File: src/rtl/result_serializer_if.sv
// Handshake bundle between the result producer, the serializer and the UART transmitter.
interface result_serializer_if #(
  parameter int unsigned WIDTH_DIN = 128
);
  logic [WIDTH_DIN-1:0] din;
  logic                 din_valid;
  logic                 busy;
  logic                 overflow;
  logic [7:0]           tx_data;
  logic                 tx_valid;
  logic                 tx_ready;

  modport master (
    output din,
    output din_valid,
    output tx_ready,
    input  busy,
    input  overflow,
    input  tx_data,
    input  tx_valid
  );

  modport slave (
    input  din,
    input  din_valid,
    input  tx_ready,
    output busy,
    output overflow,
    output tx_data,
    output tx_valid
  );
endinterface

File: src/rtl/result_serializer.sv
// Serializes a WIDTH_DIN-bit result word into MSB-first bytes for a UART transmitter.
// Define RESULT_SERIALIZER_HEADER_EN to prefix each frame with the sync byte 0xA5.
module result_serializer #(
  parameter int unsigned WIDTH_DIN = 128
) (
  input  logic               clk,
  input  logic               rst,
  result_serializer_if.slave bus
);

  localparam int unsigned NBYTES = WIDTH_DIN / 8;
  localparam int unsigned CntW   = (NBYTES > 1) ? $clog2(NBYTES) : 1;
  localparam logic [CntW-1:0] LastCnt = CntW'(NBYTES - 1);
`ifdef RESULT_SERIALIZER_HEADER_EN
  localparam logic [7:0] SyncByte = 8'hA5;
`endif

  typedef enum logic [1:0] {
    StIdle = 2'd0,
`ifdef RESULT_SERIALIZER_HEADER_EN
    StHdr  = 2'd1,
`endif
    StData = 2'd2
  } state_e;

  state_e               state_q, state_d;
  logic [WIDTH_DIN-1:0] shift_q, shift_d;
  logic [CntW-1:0]      cnt_q, cnt_d;
  logic                 ovf_q, ovf_d;
  logic                 tx_valid;
  logic                 xfer;

  assign tx_valid = (state_q != StIdle);
  assign xfer     = tx_valid && bus.tx_ready;

  always_comb begin
    state_d = state_q;
    shift_d = shift_q;
    cnt_d   = cnt_q;
    // Any strobe that arrives while a frame is in flight is dropped and remembered.
    ovf_d   = ovf_q | (bus.din_valid && (state_q != StIdle));
    unique case (state_q)
      StIdle: begin
        if (bus.din_valid) begin
          shift_d = bus.din;
          cnt_d   = '0;
`ifdef RESULT_SERIALIZER_HEADER_EN
          state_d = StHdr;
`else
          state_d = StData;
`endif
        end
      end
`ifdef RESULT_SERIALIZER_HEADER_EN
      StHdr: begin
        if (xfer) state_d = StData;
      end
`endif
      StData: begin
        if (xfer) begin
          shift_d = shift_q << 8;
          cnt_d   = cnt_q + CntW'(1);
          if (cnt_q == LastCnt) state_d = StIdle;
        end
      end
      default: state_d = StIdle;
    endcase
  end

  always_ff @(posedge clk or posedge rst) begin
    if (rst) begin
      state_q <= StIdle;
      shift_q <= '0;
      cnt_q   <= '0;
      ovf_q   <= 1'b0;
    end else begin
      state_q <= state_d;
      shift_q <= shift_d;
      cnt_q   <= cnt_d;
      ovf_q   <= ovf_d;
    end
  end

  always_comb begin
    bus.tx_data = 8'h00;
    if (state_q == StData) bus.tx_data = shift_q[WIDTH_DIN-1 -: 8];
`ifdef RESULT_SERIALIZER_HEADER_EN
    if (state_q == StHdr) bus.tx_data = SyncByte;
`endif
  end

  assign bus.tx_valid = tx_valid;
  assign bus.busy     = tx_valid;
  assign bus.overflow = ovf_q;

endmodule

File: src/flat_wrapper.sv
// flat-port wrapper written by rule: the top's interface ports become plain ports
module result_serializer_flat 
#(
  parameter int unsigned WIDTH_DIN = 128
)
  (clk, rst, bus_din, bus_din_valid, bus_tx_ready, bus_busy, bus_overflow, bus_tx_data, bus_tx_valid);
  result_serializer_if #(.WIDTH_DIN(WIDTH_DIN)) bus_i ();
  input  logic clk;
  input  logic rst;
  input wire logic [$bits(bus_i.din)-1:0] bus_din;
  input wire logic [$bits(bus_i.din_valid)-1:0] bus_din_valid;
  input wire logic [$bits(bus_i.tx_ready)-1:0] bus_tx_ready;
  output wire logic [$bits(bus_i.busy)-1:0] bus_busy;
  output wire logic [$bits(bus_i.overflow)-1:0] bus_overflow;
  output wire logic [$bits(bus_i.tx_data)-1:0] bus_tx_data;
  output wire logic [$bits(bus_i.tx_valid)-1:0] bus_tx_valid;
  assign bus_i.din = bus_din;
  assign bus_i.din_valid = bus_din_valid;
  assign bus_i.tx_ready = bus_tx_ready;
  assign bus_busy = bus_i.busy;
  assign bus_overflow = bus_i.overflow;
  assign bus_tx_data = bus_i.tx_data;
  assign bus_tx_valid = bus_i.tx_valid;
  result_serializer #(.WIDTH_DIN(WIDTH_DIN)) u_core (.clk(clk), .rst(rst), .bus(bus_i));
endmodule
File: config.mk
export PLATFORM = ihp-sg13g2
export DESIGN_NAME = result_serializer_flat
export DESIGN_NICKNAME = d
export VERILOG_FILES = /design/src/rtl/result_serializer_if.sv /design/src/rtl/result_serializer.sv /design/src/flat_wrapper.sv
export SDC_FILE = /design/constraint.sdc
export NUM_CORES = 1
export LEC_CHECK = 0
export BUFFER_PORTS_ARGS = -buffer_cell sg13g2_buf_2
export CORE_UTILIZATION = 50
export DETAILED_ROUTE_END_ITERATION = 8
export PLACE_DENSITY = 0.88
export SLEW_MARGIN = 15
export SYNTH_ARGS = -nofsm -noshare
export SYNTH_HDL_FRONTEND = slang
export SYNTH_SLANG_ARGS = --single-unit
File: constraint.sdc
create_clock -name clk -period 2.7 [get_ports clk]
set_input_delay 0.405 -clock clk [delete_from_list [all_inputs] [get_ports clk]]
set_output_delay 0.405 -clock clk [all_outputs]
set_load 0.01 [all_outputs]
# --- Word level (Yosys, flattened, before mapping) ---
# Index checks and enable logic that the tools add are counted.
totals:
  out_inout_bits: 11
  word_cells: 29
  regBits: 135
op_classes:
  n_bitwise: 1
  n_addsub: 1
  eq_ne: 5
  n_reduce_logical: 7
  muxes: 11
op_table:
  columns: ["op", "count"]
  rows:
  - ["$mux 128", 2]
  - ["$pmux 128 s2", 1]
  - ["$mux 4", 2]
  - ["$mux 8", 1]
  - ["$pmux 4 s2", 1]
  - ["$mux 2", 3]
  - ["$reduce_and 3->1", 2]
  - ["$add 4x1->4 const B", 1]
  - ["$eq 4x4->1 const B", 1]
  - ["$ne 2x1->1 const B", 2]
  - ["$pmux 2 s2", 1]
  - ["$reduce_bool 2->1", 2]
  - ["$eq 2x2->1 const B", 1]
  - ["$logic_and 1x1->1", 2]
  - ["$logic_not 2->1", 1]
  - ["$ne 2x2->1 const B", 1]
  - ["$or 1x1->1", 1]

# --- Logic depth before layout (Yosys ltp) ---
# Gate-level depths: netlist (run 1).
depth:
  ltp_word: 4
  ltp_mapped: 7

# --- Worst setup path before layout (run 1) ---
# No wires, ideal clock.
synth_timing:
  path_kind: "register to output"
  startpoint: "register u_core.state_q[1]"
  endpoint: "output port bus_tx_data[0]"
  arrival_time_ns: 0.745
  slack_ns: 1.550
  t_required_ns: 2.295
  stages_incl_launch_ff: 6
  cell_sequence: "dfrbpq_1 -> buf_8 -> buf_4 -> buf_2 -> buf_2 -> and2_1"
synth_via:
  elab_chain_cells: 2
synth_rtl:
  columns: ["item", "line_no", "rtl"]
  rows:
  - ["start, declared", "result_serializer.sv:26", "state_e state_q, state_d;"]
  - ["start signal, assigned", "result_serializer.sv:72", "state_q <= StIdle;"]
  - ["start signal, assigned", "result_serializer.sv:77", "state_q <= state_d;"]
  - ["$eq 2x2->1", "result_serializer.sv:86", "if (state_q == StData) bus.tx_data = shift_q[WIDTH_DIN-1 -: 8];"]
  - ["$mux 8", "result_serializer.sv:86", null]
  - ["end, declared", "flat_wrapper.sv:15", "output wire logic [$bits(bus_i.tx_data)-1:0] bus_tx_data;"]
# Every way passes these cells.

# --- Worst setup path after layout (run 1) ---
layout_timing:
  startpoint: "register u_core.state_q[1]"
  endpoint: "register u_core.shift_q[66]"
layout_via:
  elab_chain_cells: 4
  elab_cells_between_ends: 9
  classes_between: "eq/ne (3); mux (1); reduce/logical (5)"
layout_rtl:
  columns: ["item", "line_no", "rtl"]
  rows:
  - ["$reduce_bool 2->1", "result_serializer.sv:33", "assign tx_valid = (state_q != StIdle);"]
  - ["$logic_and 1x1->1", "result_serializer.sv:34", "assign xfer = tx_valid && bus.tx_ready;"]
  - ["$ne 2x1->1 (no line)", null, null]
  - ["$reduce_and 3->1 (no line)", null, null]
  - ["end signal, assigned", "result_serializer.sv:78", "shift_q <= shift_d;"]
  - ["end, declared", "result_serializer.sv:27", "logic [WIDTH_DIN-1:0] shift_q, shift_d;"]
# Several ways; a longest one is shown, not always the timed one.
# A chain may end at the register's enable or synchronous reset.

==> reports/metrics.yaml, run 1 <==
floorplan:
  die_y_um: 189
  tapcell.inserted: 0
  die_x_um: 189
  die_area_mm2: 0.0357
  coreArea_mm2: 0.0232
  pin_count: 143
  num_rows: 40
  initial_utilization_pct: 51.1
cts:
  numCtsBuffers: 49
  clkLatencyLatePin_ps: 370
  cts.sinks: 134
  cts-root-buf: "buf_8"
  post-cts-setup-buffers: 0
  cts_tree: "built"
  ctsHoldBuffers: 0
  clock_path_buffers: 3
  h-tree-depth: 5
  cts_resized: 0
  clkTransAtPathRegs_ps: 20
timing:
  fin_hold_ws_ps: 198
  grt_setup_unrepaired: "no"
  hold_viol: 0
  maxSlewViolCount: 0
  slew_headroom_pct: 90.1
  timing.final.crit_share_pct: 58.0
  tightest_slew_ps: 247
  fmax_ghz: 0.639
  drv_fanout: 1
  timing.setup.tns_ps: 0
  finalSetupViolCount: 0
  finClkSkew_ps: 5.39
  fin_crit_ps: 1570
power_and_ir_drop:
  vdd_ir_drop_max_v: 0.00742
  p_comb_share_pct: 24.8
  p_leak_uw: 0.643
  p_clk_share_pct: 27.9
  power_frac_seq_pct: 47.3
  p_int_uw: 6660
  p_per_area_mw_per_mm2: 597
  switching_share_pct: 24.8
  power.switching_uw: 2200
  p_total_uw: 8870
min_path:
  min-delay-start: "bus_din[1]"
  hold_depth: 3
  min_path_type: "in -> reg"
layout:
  nets: 1106
  drive_gt1_share_pct: 20.0
  area_growth_pct: 25.1
  diodes: 0
placement:
  gp_congestion: 0.528
  place.port_buffers: 142
  dp_hpwl_mm: 18.2
logic_synthesis:
  synth_seq_area_share_pct: 55.3
  netlist_area_mm2: 0.0119
  synth-seq-cells: 134
  yosysTopAreaCell: "dfrbpq_1"
  synthTopCellsByCount: "240 x a21oi_1, 134 x dfrbpq_1, 128 x and2_1"
  yosysWarnings: 1
  syn-num-nets: 861
  synth_top_area_share_pct: 55.3
  synth_ff_type: "dfrbpq_1"
  synthCells: 729
  synth.most_common_cell: "a21oi_1"
  synth.distinct_cells: 22
  synth_area_leaders: "dfrbpq_1 55%, a21oi_1 18%, and2_1 9.8%, nor2_1 7.4%, buf_2 1.9%"
  syn_avg_cell_area_um2: 16.3
global_routing:
  grt_overflow: 0
  grt_pass1_vias: 5816
  globalRouteTotalUtil_pct: 8.98
  grt_first_pass_wirelength_mm: 37.3
  antenna_found_initial: 0
  grt_max_degree: 17
route:
  wl_per_cell_um: 24.2
  ant_nets: 0
  drt_wl_total_mm: 23.6
  drtIter0Drc: 281
  drt-pass1-iter-count: 4
  num_vias: 5585
  routed_via_density: 5.71
  drc_errors: 0
worst_setup_path:
  r2r_start: "u_core.state_q[1]"
  crit_type: "reg -> reg"
  cp.required_ps: 2940
  startpoint: "u_core.state_q[1]"
  worstRegToRegCells: 9
  worstPathArrival_ps: 1800
  cp-start-kind: "register"
  endpoint_kind: "register"
  critical_path.max_fanout: 7
outcome:
  status: "finished, violations left"
  violations: "max-fanout violations"
job:
  max_cap_viol_count: 0
## cells in the final DEF, fill, tap and decap left out, types with 2 or more instances in the layout
master and instances:
nor2_1 121, buf_2 144, buf_16 16, nor2b_1 2, mux2_1 2, inv_1 16
and2_1 128, a21o_1 2, inv_2 2, buf_8 33, buf_1 107, o21ai_1 10
nand2_1 9, dfrbpq_1 134, nand3_1 5, a21oi_1 240
## stage by stage
| stage | cell area (um2) | std cells | worst slack (ps) | utilization [%] |
|---|---|---|---|---|
| after floorplan | 11900 | 729 | 916 | - |
| final | 14800 | 978 | 1130 | 63.9 |
| after global placement | 13300 | 923 | 1120 | 57.3 |
| after detailed placement | 13300 | 923 | 1020 | 57.3 |
| after CTS | 14800 | 978 | 1120 | 63.9 |
| after global routing | 14800 | 978 | 999 | 63.9 |
## power groups by stage
stage / sequential, uW / clock, uW / combinational (uW)
2_1_floorplan: 4110 / 0 / 1700
3_3_place_gp: 4190 / 0 / 2110
3_5_place_dp: 4210 / 0 / 2180
4_1_cts: 4200 / 2490 / 2210
5_1_grt: 4270 / 2580 / 2490
6_report: 4190 / 2470 / 2200
## logic make-up (layout without fill, tap and decap cells)
logic type	Yosys count	in the layout	synth area share, %
buffers and inverters	70	319	6.10
muxes	2	2	0.306
xor gates and xnor gates	2	2	0.245
AOI/OAI and AO/OA	252	252	19.3
and+or+nand+nor	269	269	18.7
DFF	134	134	55.3
## cell type report
cell class	count	area [um2]
fill	1135	8380
sequential	134	6560
multi-input combinational	525	4570
timing repair buffer	252	2100
clock buffer	49	1500
inverter	12	68.9
clock inverter	6	32.7
## critical path, cell delays in order, from the launching register on
cell,delay (ps)
dfrbpq_1,240
buf_1,150
buf_1,170
buf_1,160
buf_1,150
buf_1,140
buf_1,160
and2_1,120
a21oi_1,40
a21oi_1,100
## flip-flops by register name, summed over array words and instances (netlist names)
signal,cells
u_core.shift_q,128
u_core.bus.overflow,1
u_core.cnt_q,4
u_core.state_q,1
## worst paths after layout
path | slack, ps | endpoint
max in group asynchronous | 1690 | u_core.shift_q[8]
min in group asynchronous | 330 | u_core.shift_q[76]
min | 200 | u_core.shift_q[1]
min reg2reg | 290 | u_core.bus.overflow
max reg2reg | 1130 | u_core.shift_q[66]
max | 1130 | u_core.shift_q[66]
## per-layer routing
| metal | wire (um) | track usage, % | part of all wire [%] | up-vias |
|---|---|---|---|---|
| Metal1 | - | - | - | 3037 |
| Metal2 | 12700 | 22.5 | 54 | 2452 |
| Metal3 | 10600 | 14.2 | 45 | 94 |
| Metal4 | 405 | 0.0625 | 1.7 | 2 |
| Metal5 | 3 | 0 | 0.013 | - |
(Power assumes the default switching activity.)
==> run 2: changes to the inputs <==
--- a/config.mk
+++ b/config.mk
@@ -6,9 +6,9 @@
 export NUM_CORES = 1
 export LEC_CHECK = 0
 export BUFFER_PORTS_ARGS = -buffer_cell sg13g2_buf_2
-export CORE_UTILIZATION = 50
+export CORE_UTILIZATION = 51
 export DETAILED_ROUTE_END_ITERATION = 8
-export PLACE_DENSITY = 0.88
+export PLACE_DENSITY = 0.86
 export SLEW_MARGIN = 15
 export SYNTH_ARGS = -nofsm -noshare
 export SYNTH_HDL_FRONTEND = slang
==> constraint.sdc (replaced) <==
create_clock -name clk -period 1.5 [get_ports clk]
set_input_delay 0.225 -clock clk [delete_from_list [all_inputs] [get_ports clk]]
set_output_delay 0.225 -clock clk [all_outputs]
set_load 0.01 [all_outputs]
==> run 2 against run 1 <==
Critical path depth down 4. Final cell count up 1.2%. Power rose by 81%. Highest routed layer is now Metal4. Non-clock buffer count grew 12. Clock power increased by 81%. Global-route usage rose by 0.43 points. Critical endpoint is now bus_tx_data[0]. The flow still finishes with violations (max-fanout violations). Flip-flop and latch count unchanged.
==> reports/metrics.yaml, run 2 (synthesis gave the netlist of run 1 again) <==
power_and_ir_drop:
  p_per_area_mw_per_mm2: 1070
  p_clk_share_pct: 27.9
  p_comb_share_pct: 25.1
  p_int_uw: 12100
  power_frac_seq_pct: 47.0
  power.switching_uw: 4000
  p_leak_uw: 0.584
  switching_share_pct: 24.9
  vdd_ir_drop_max_v: 0.0253
global_routing:
  globalRouteTotalUtil_pct: 9.40
  busiest_layer: "Metal2"
  grt_overflow: 0
  grt_pass1_vias: 6105
  metal3_usage_pct: 14.9
  grt_max_degree: 17
  metal4_usage_pct: 0.101
  antenna_found_initial: 0
  grt_first_pass_wirelength_mm: 39.1
  grt_use_metal2_pct: 23.6
timing:
  tightest_slew_ps: 228
  grt_setup_unrepaired: "no"
  slew_headroom_pct: 90.9
  timing.setup.tns_ps: 0
  timing.final.crit_share_pct: 93.4
  drv_fanout: 1
  fmax_ghz: 0.714
  maxSlewViolCount: 0
  finalSetupViolCount: 0
  finClkSkew_ps: 5.72
  hold_viol: 0
  fin_crit_ps: 1400
worst_setup_path:
  cp.required_ps: 1270
  crit_type: "reg -> out"
  path_buf_inv: 4
  cp-start-kind: "register"
  cpPeakStageDelay_ps: 230
  critical_path.max_fanout: 8
  cp_common_cell: "buf_2"
  crit_chain: "buf_4 > buf_2 > buf_2 > and2_1 > buf_2"
  worstPathArrival_ps: 1180
  cp_top_family: "buffers and inverters"
  critPathSlowestCell: "dfrbpq_1"
  endpoint_kind: "output port"
layout:
  mostFrequentLayoutCell: "a21oi_1"
  nets: 1118
  mostFrequentLayoutCells: "240 x a21oi_1, 156 x buf_2, 134 x dfrbpq_1"
  fin_util_pct: 66.9
  largestRegisters: "u_core.shift_q (128), u_core.cnt_q (4)"
  drive_gt1_share_pct: 21.3
  regMostFlops: "u_core.shift_q"
  diodes: 0
  largest_reg_flops: 128
  area_growth_pct: 26.6
route:
  drc_errors: 0
  drt_wl_total_mm: 24.3
  ant_nets: 0
  drtIter0Drc: 323
  num_vias: 5715
  wl_per_cell_um: 24.5
  drt-pass1-iter-count: 4
  routed_via_density: 5.77
outcome:
  violations: "max-fanout violations"
  status: "finished, violations left"
floorplan:
  initial_utilization_pct: 52.9
  coreArea_mm2: 0.0224
  die_x_um: 188
  die_y_um: 188
  pin_count: 143
  num_rows: 39
  tapcell.inserted: 0
  die_area_mm2: 0.0352
placement:
  place.port_buffers: 142
  gp_congestion: 0.538
  dp_hpwl_mm: 18.4
cts:
  cts_tree: "built"
  clkTransAtPathRegs_ps: 20
  cts.sinks: 134
  h-tree-depth: 5
  numCtsBuffers: 49
  clkLatencyLatePin_ps: 370
  clock_path_buffers: 3
  cts-root-buf: "buf_8"
min_path:
  min_path_type: "in -> reg"
job:
  max_cap_viol_count: 0
==> run 2: cell type report <==
type	instances	area, um2
flip-flops and latches	134	6560
clock inverters	6	32.7
repair buffers	264	2260
multi-input cells	525	4570
clock buffers	49	1500
fillers	1064	7420
inverters	12	72.6
==> run 2: power by group through the flow <==
stage | clock network [uW] | logic (uW) | registers, uW
finish | 4480 | 4040 | 7550
global route | 4710 | 4580 | 7680
CTS | 4510 | 4040 | 7560
detailed placement | 0 | 3970 | 7580
global placement | 0 | 3830 | 7540
floorplan | 0 | 3060 | 7380
==> run 2: routing by layer <==
metal | vias up | wire (um)
Metal5 | - | 0
Metal4 | 0 | 511
Metal3 | 99 | 10800
Metal2 | 2557 | 12900
Metal1 | 3059 | -
==> run 2: timing repair <==
| action | 4_1_cts | 5_1_grt |
|---|---|---|
| resized for setup | 2 | 4 |
| endpoints found under the hold margin | 1 | 1 |
| setup endpoints to repair | 6 | 6 |
| setup buffers | 0 | 0 |
| hold buffers | 1 | 1 |
==> run 2: tightest hold or removal path, cell delays in order <==
cell     delay (ps)
buf_2            60
nand2_1          30
o21ai_1          40
==> run 2: worst paths after layout <==
path,from,to,slack (ps),cells past startpoint
min,bus_din[3],u_core.shift_q[3],20,3
max reg2reg,u_core.state_q[1],u_core.shift_q[36],300,7
max,u_core.state_q[1],bus_tx_data[0],100,5
max in group asynchronous,rst,u_core.shift_q[5],860,4
min in group asynchronous,rst,u_core.shift_q[45],220,3
min reg2reg,u_core.bus.overflow,u_core.bus.overflow,290,1
==> run 2: metrics by stage <==
step / cell area, um2 / setup slack (ps) / power, uW / hold slack, ps / cells
after CTS: 15000 / 15.9 / 16100 / 4.05 / 989
after global placement: 13400 / 334 / 11400 / 272 / 933
after global routing: 15000 / 5.84 / 17000 / 0.504 / 990
final: 15000 / 99.7 / 16100 / 16.7 / 990
after detailed placement: 13400 / 287 / 11600 / 285 / 933
after floorplan: 11900 / 485 / 10400 / 275 / 729
==> run 3: changes to the inputs <==
--- a/config.mk
+++ b/config.mk
@@ -6,10 +6,11 @@
 export NUM_CORES = 1
 export LEC_CHECK = 0
 export BUFFER_PORTS_ARGS = -buffer_cell sg13g2_buf_2
-export CORE_UTILIZATION = 51
+export CORE_UTILIZATION = 35
 export DETAILED_ROUTE_END_ITERATION = 8
-export PLACE_DENSITY = 0.86
+export PLACE_DENSITY = 0.66
 export SLEW_MARGIN = 15
 export SYNTH_ARGS = -nofsm -noshare
 export SYNTH_HDL_FRONTEND = slang
 export SYNTH_SLANG_ARGS = --single-unit
+export TNS_END_PERCENT = 50
==> run 3 against run 2 <==
The flow still finishes with violations (max-fanout violations). Worst hold slack better by 8.1 ps. Final cell count down 0.20%. Via count down 2.8%. Die area up 37%.
==> reports/metrics.yaml, run 3 (synthesis gave the netlist of run 1 again) <==
cts:
  cts_tree: "built"
  clkTransAtPathRegs_ps: 20
  clkLatencyLatePin_ps: 370
  numCtsBuffers: 49
  clock_path_buffers: 3
  cts-root-buf: "buf_8"
  cts.sinks: 134
  h-tree-depth: 5
  post-cts-setup-buffers: 0
power_and_ir_drop:
  p_total_uw: 16100
  p_int_uw: 12100
  vdd_ir_drop_max_v: 0.0161
  power.switching_uw: 3990
  p_per_area_mw_per_mm2: 1070
  p_clk_share_pct: 27.9
  switching_share_pct: 24.8
  power_frac_seq_pct: 46.9
  p_comb_share_pct: 25.2
  p_leak_uw: 1.24
route:
  drt_wl_total_mm: 25.4
  metal4_length_um: 236
  num_vias: 5556
  drc_errors: 0
  drtIter0Drc: 242
  route.metal3.wl_mm: 12.1
  ant_nets: 0
  wl_per_cell_um: 25.7
  drt-pass1-iter-count: 4
  drt-metal2-wl_mm: 13.1
  routed_via_density: 5.62
worst_setup_path:
  endpoint_kind: "output port"
  reg2reg_slack_ps: 290
  startpoint: "u_core.state_q[1]"
  cp.required_ps: 1270
  crit_type: "reg -> out"
  cp_common_cell: "buf_2"
  crit_chain: "buf_2 > buf_2 > and2_1 > buf_2"
  r2r-end: "u_core.shift_q[70]"
  setup.worst_path.end: "bus_tx_data[5]"
  critPathSlowestCell: "dfrbpq_1"
  cp-start-kind: "register"
  worstPathArrival_ps: 1110
  path_buf_inv: 3
  worstRegToRegCells: 6
  cpPeakStageDelay_ps: 260
  crit_cells: 4
  cp_top_family: "buffers and inverters"
  critical_path.max_fanout: 8
  r2r_start: "u_core.state_q[1]"
outcome:
  violations: "max-fanout violations"
  status: "finished, violations left"
layout:
  drive_gt1_share_pct: 21.9
  mostFrequentLayoutCell: "a21oi_1"
  area_growth_pct: 26.5
  largestRegisters: "u_core.shift_q (128), u_core.cnt_q (4)"
  regMostFlops: "u_core.shift_q"
  largest_reg_flops: 128
  fin_util_pct: 45.1
  diodes: 0
  nets: 1116
  mostFrequentLayoutCells: "240 x a21oi_1, 158 x buf_2, 134 x dfrbpq_1"
timing:
  timing.final.crit_share_pct: 88.9
  drv_fanout: 1
  fmax_ghz: 0.750
  hold_viol: 0
  tightest_slew_ps: 268
  fin_crit_ps: 1330
  timing.setup.tns_ps: 0
  slew_headroom_pct: 89.3
  grt_setup_unrepaired: "no"
  maxSlewViolCount: 0
  finClkSkew_ps: 5.18
  finalSetupViolCount: 0
global_routing:
  grt_overflow: 0
  antenna_found_initial: 0
  grt_max_degree: 17
  metal3_usage_pct: 12.2
  globalRouteTotalUtil_pct: 7.21
  metal4_usage_pct: 0
  busiest_layer: "Metal2"
  grt_use_metal2_pct: 17.0
  grt_first_pass_wirelength_mm: 40.0
  grt_pass1_vias: 6117
placement:
  dp_hpwl_mm: 19.5
  gp_congestion: 0.517
  place.port_buffers: 142
floorplan:
  coreArea_mm2: 0.0333
  initial_utilization_pct: 35.7
  num_rows: 48
  die_y_um: 219
  tapcell.inserted: 0
  die_area_mm2: 0.0480
  die_x_um: 219
  pin_count: 143
job:
  max_cap_viol_count: 0
min_path:
  min_path_type: "in -> reg"
-- run 3: changes by cell type in the layout (fill, tap and decap cells not counted) --
cell,previous run,this run
buf_1,102,95
buf_2,156,158
buf_4,2,7
buf_8,35,33
-- run 3: layout make-up --
| cell class | instances | area, um2 |
|---|---|---|
| repair buffers | 262 | 2260 |
| inverters | 12 | 72.6 |
| fillers | 2030 | 18300 |
| flip-flops and latches | 134 | 6560 |
| clock buffers | 49 | 1500 |
| multi-input cells | 525 | 4570 |
| clock inverters | 6 | 32.7 |
-- run 3: through the flow --
step	std cells	worst slack [ps]	instance area (um2)	hold slack, ps
floorplan	729	485	11900	275
global placement	931	311	13400	273
detailed placement	931	288	13400	277
CTS	987	65.7	15000	1.45
global route	988	39.6	15000	2.21
finish	988	166	15000	24.8
-- run 3: worst min-delay path by stage --
stage	from	to	slack, ps	cells past startpoint
after floorplan	u_core.shift_q[0]	u_core.shift_q[0]	280	2
after global placement	u_core.bus.overflow	u_core.bus.overflow	270	1
after detailed placement	u_core.bus.overflow	u_core.bus.overflow	280	1
after CTS	bus_din[5]	u_core.shift_q[5]	1	3
after global routing	bus_din[6]	u_core.shift_q[6]	2	3
final	bus_din[1]	u_core.shift_q[1]	20	3
-- run 3: power by group through the flow --
| stage | clock [uW] | combinational (uW) | sequential (uW) |
|---|---|---|---|
| after floorplan | 0 | 3060 | 7380 |
| after global placement | 0 | 3940 | 7570 |
| after detailed placement | 0 | 4010 | 7580 |
| after CTS | 4540 | 4070 | 7550 |
| after global routing | 4720 | 4610 | 7660 |
| final | 4480 | 4040 | 7540 |
-- run 3: worst min-delay path, delay by kind of cell --
family | cells | cell delay, ps
AOI/OAI and AO/OA | 1 | 40
and+or+nand+nor | 1 | 30
buffers and inverters | 1 | 60
-- run 3: timing repair --
| item | in CTS | in global routing |
|---|---|---|
| hold endpoints to repair | 1 | 1 |
| resized for setup | 0 | 1 |
| hold buffers | 1 | 1 |
| endpoints found under the setup margin | 0 | 1 |
-- run 3: per-layer routing --
| layer | share of wire [%] | up-vias |
|---|---|---|
| Metal1 | - | 3053 |
| Metal2 | 52 | 2460 |
| Metal3 | 48 | 43 |
| Metal4 | 0.93 | 0 |
| Metal5 | 0 | - |
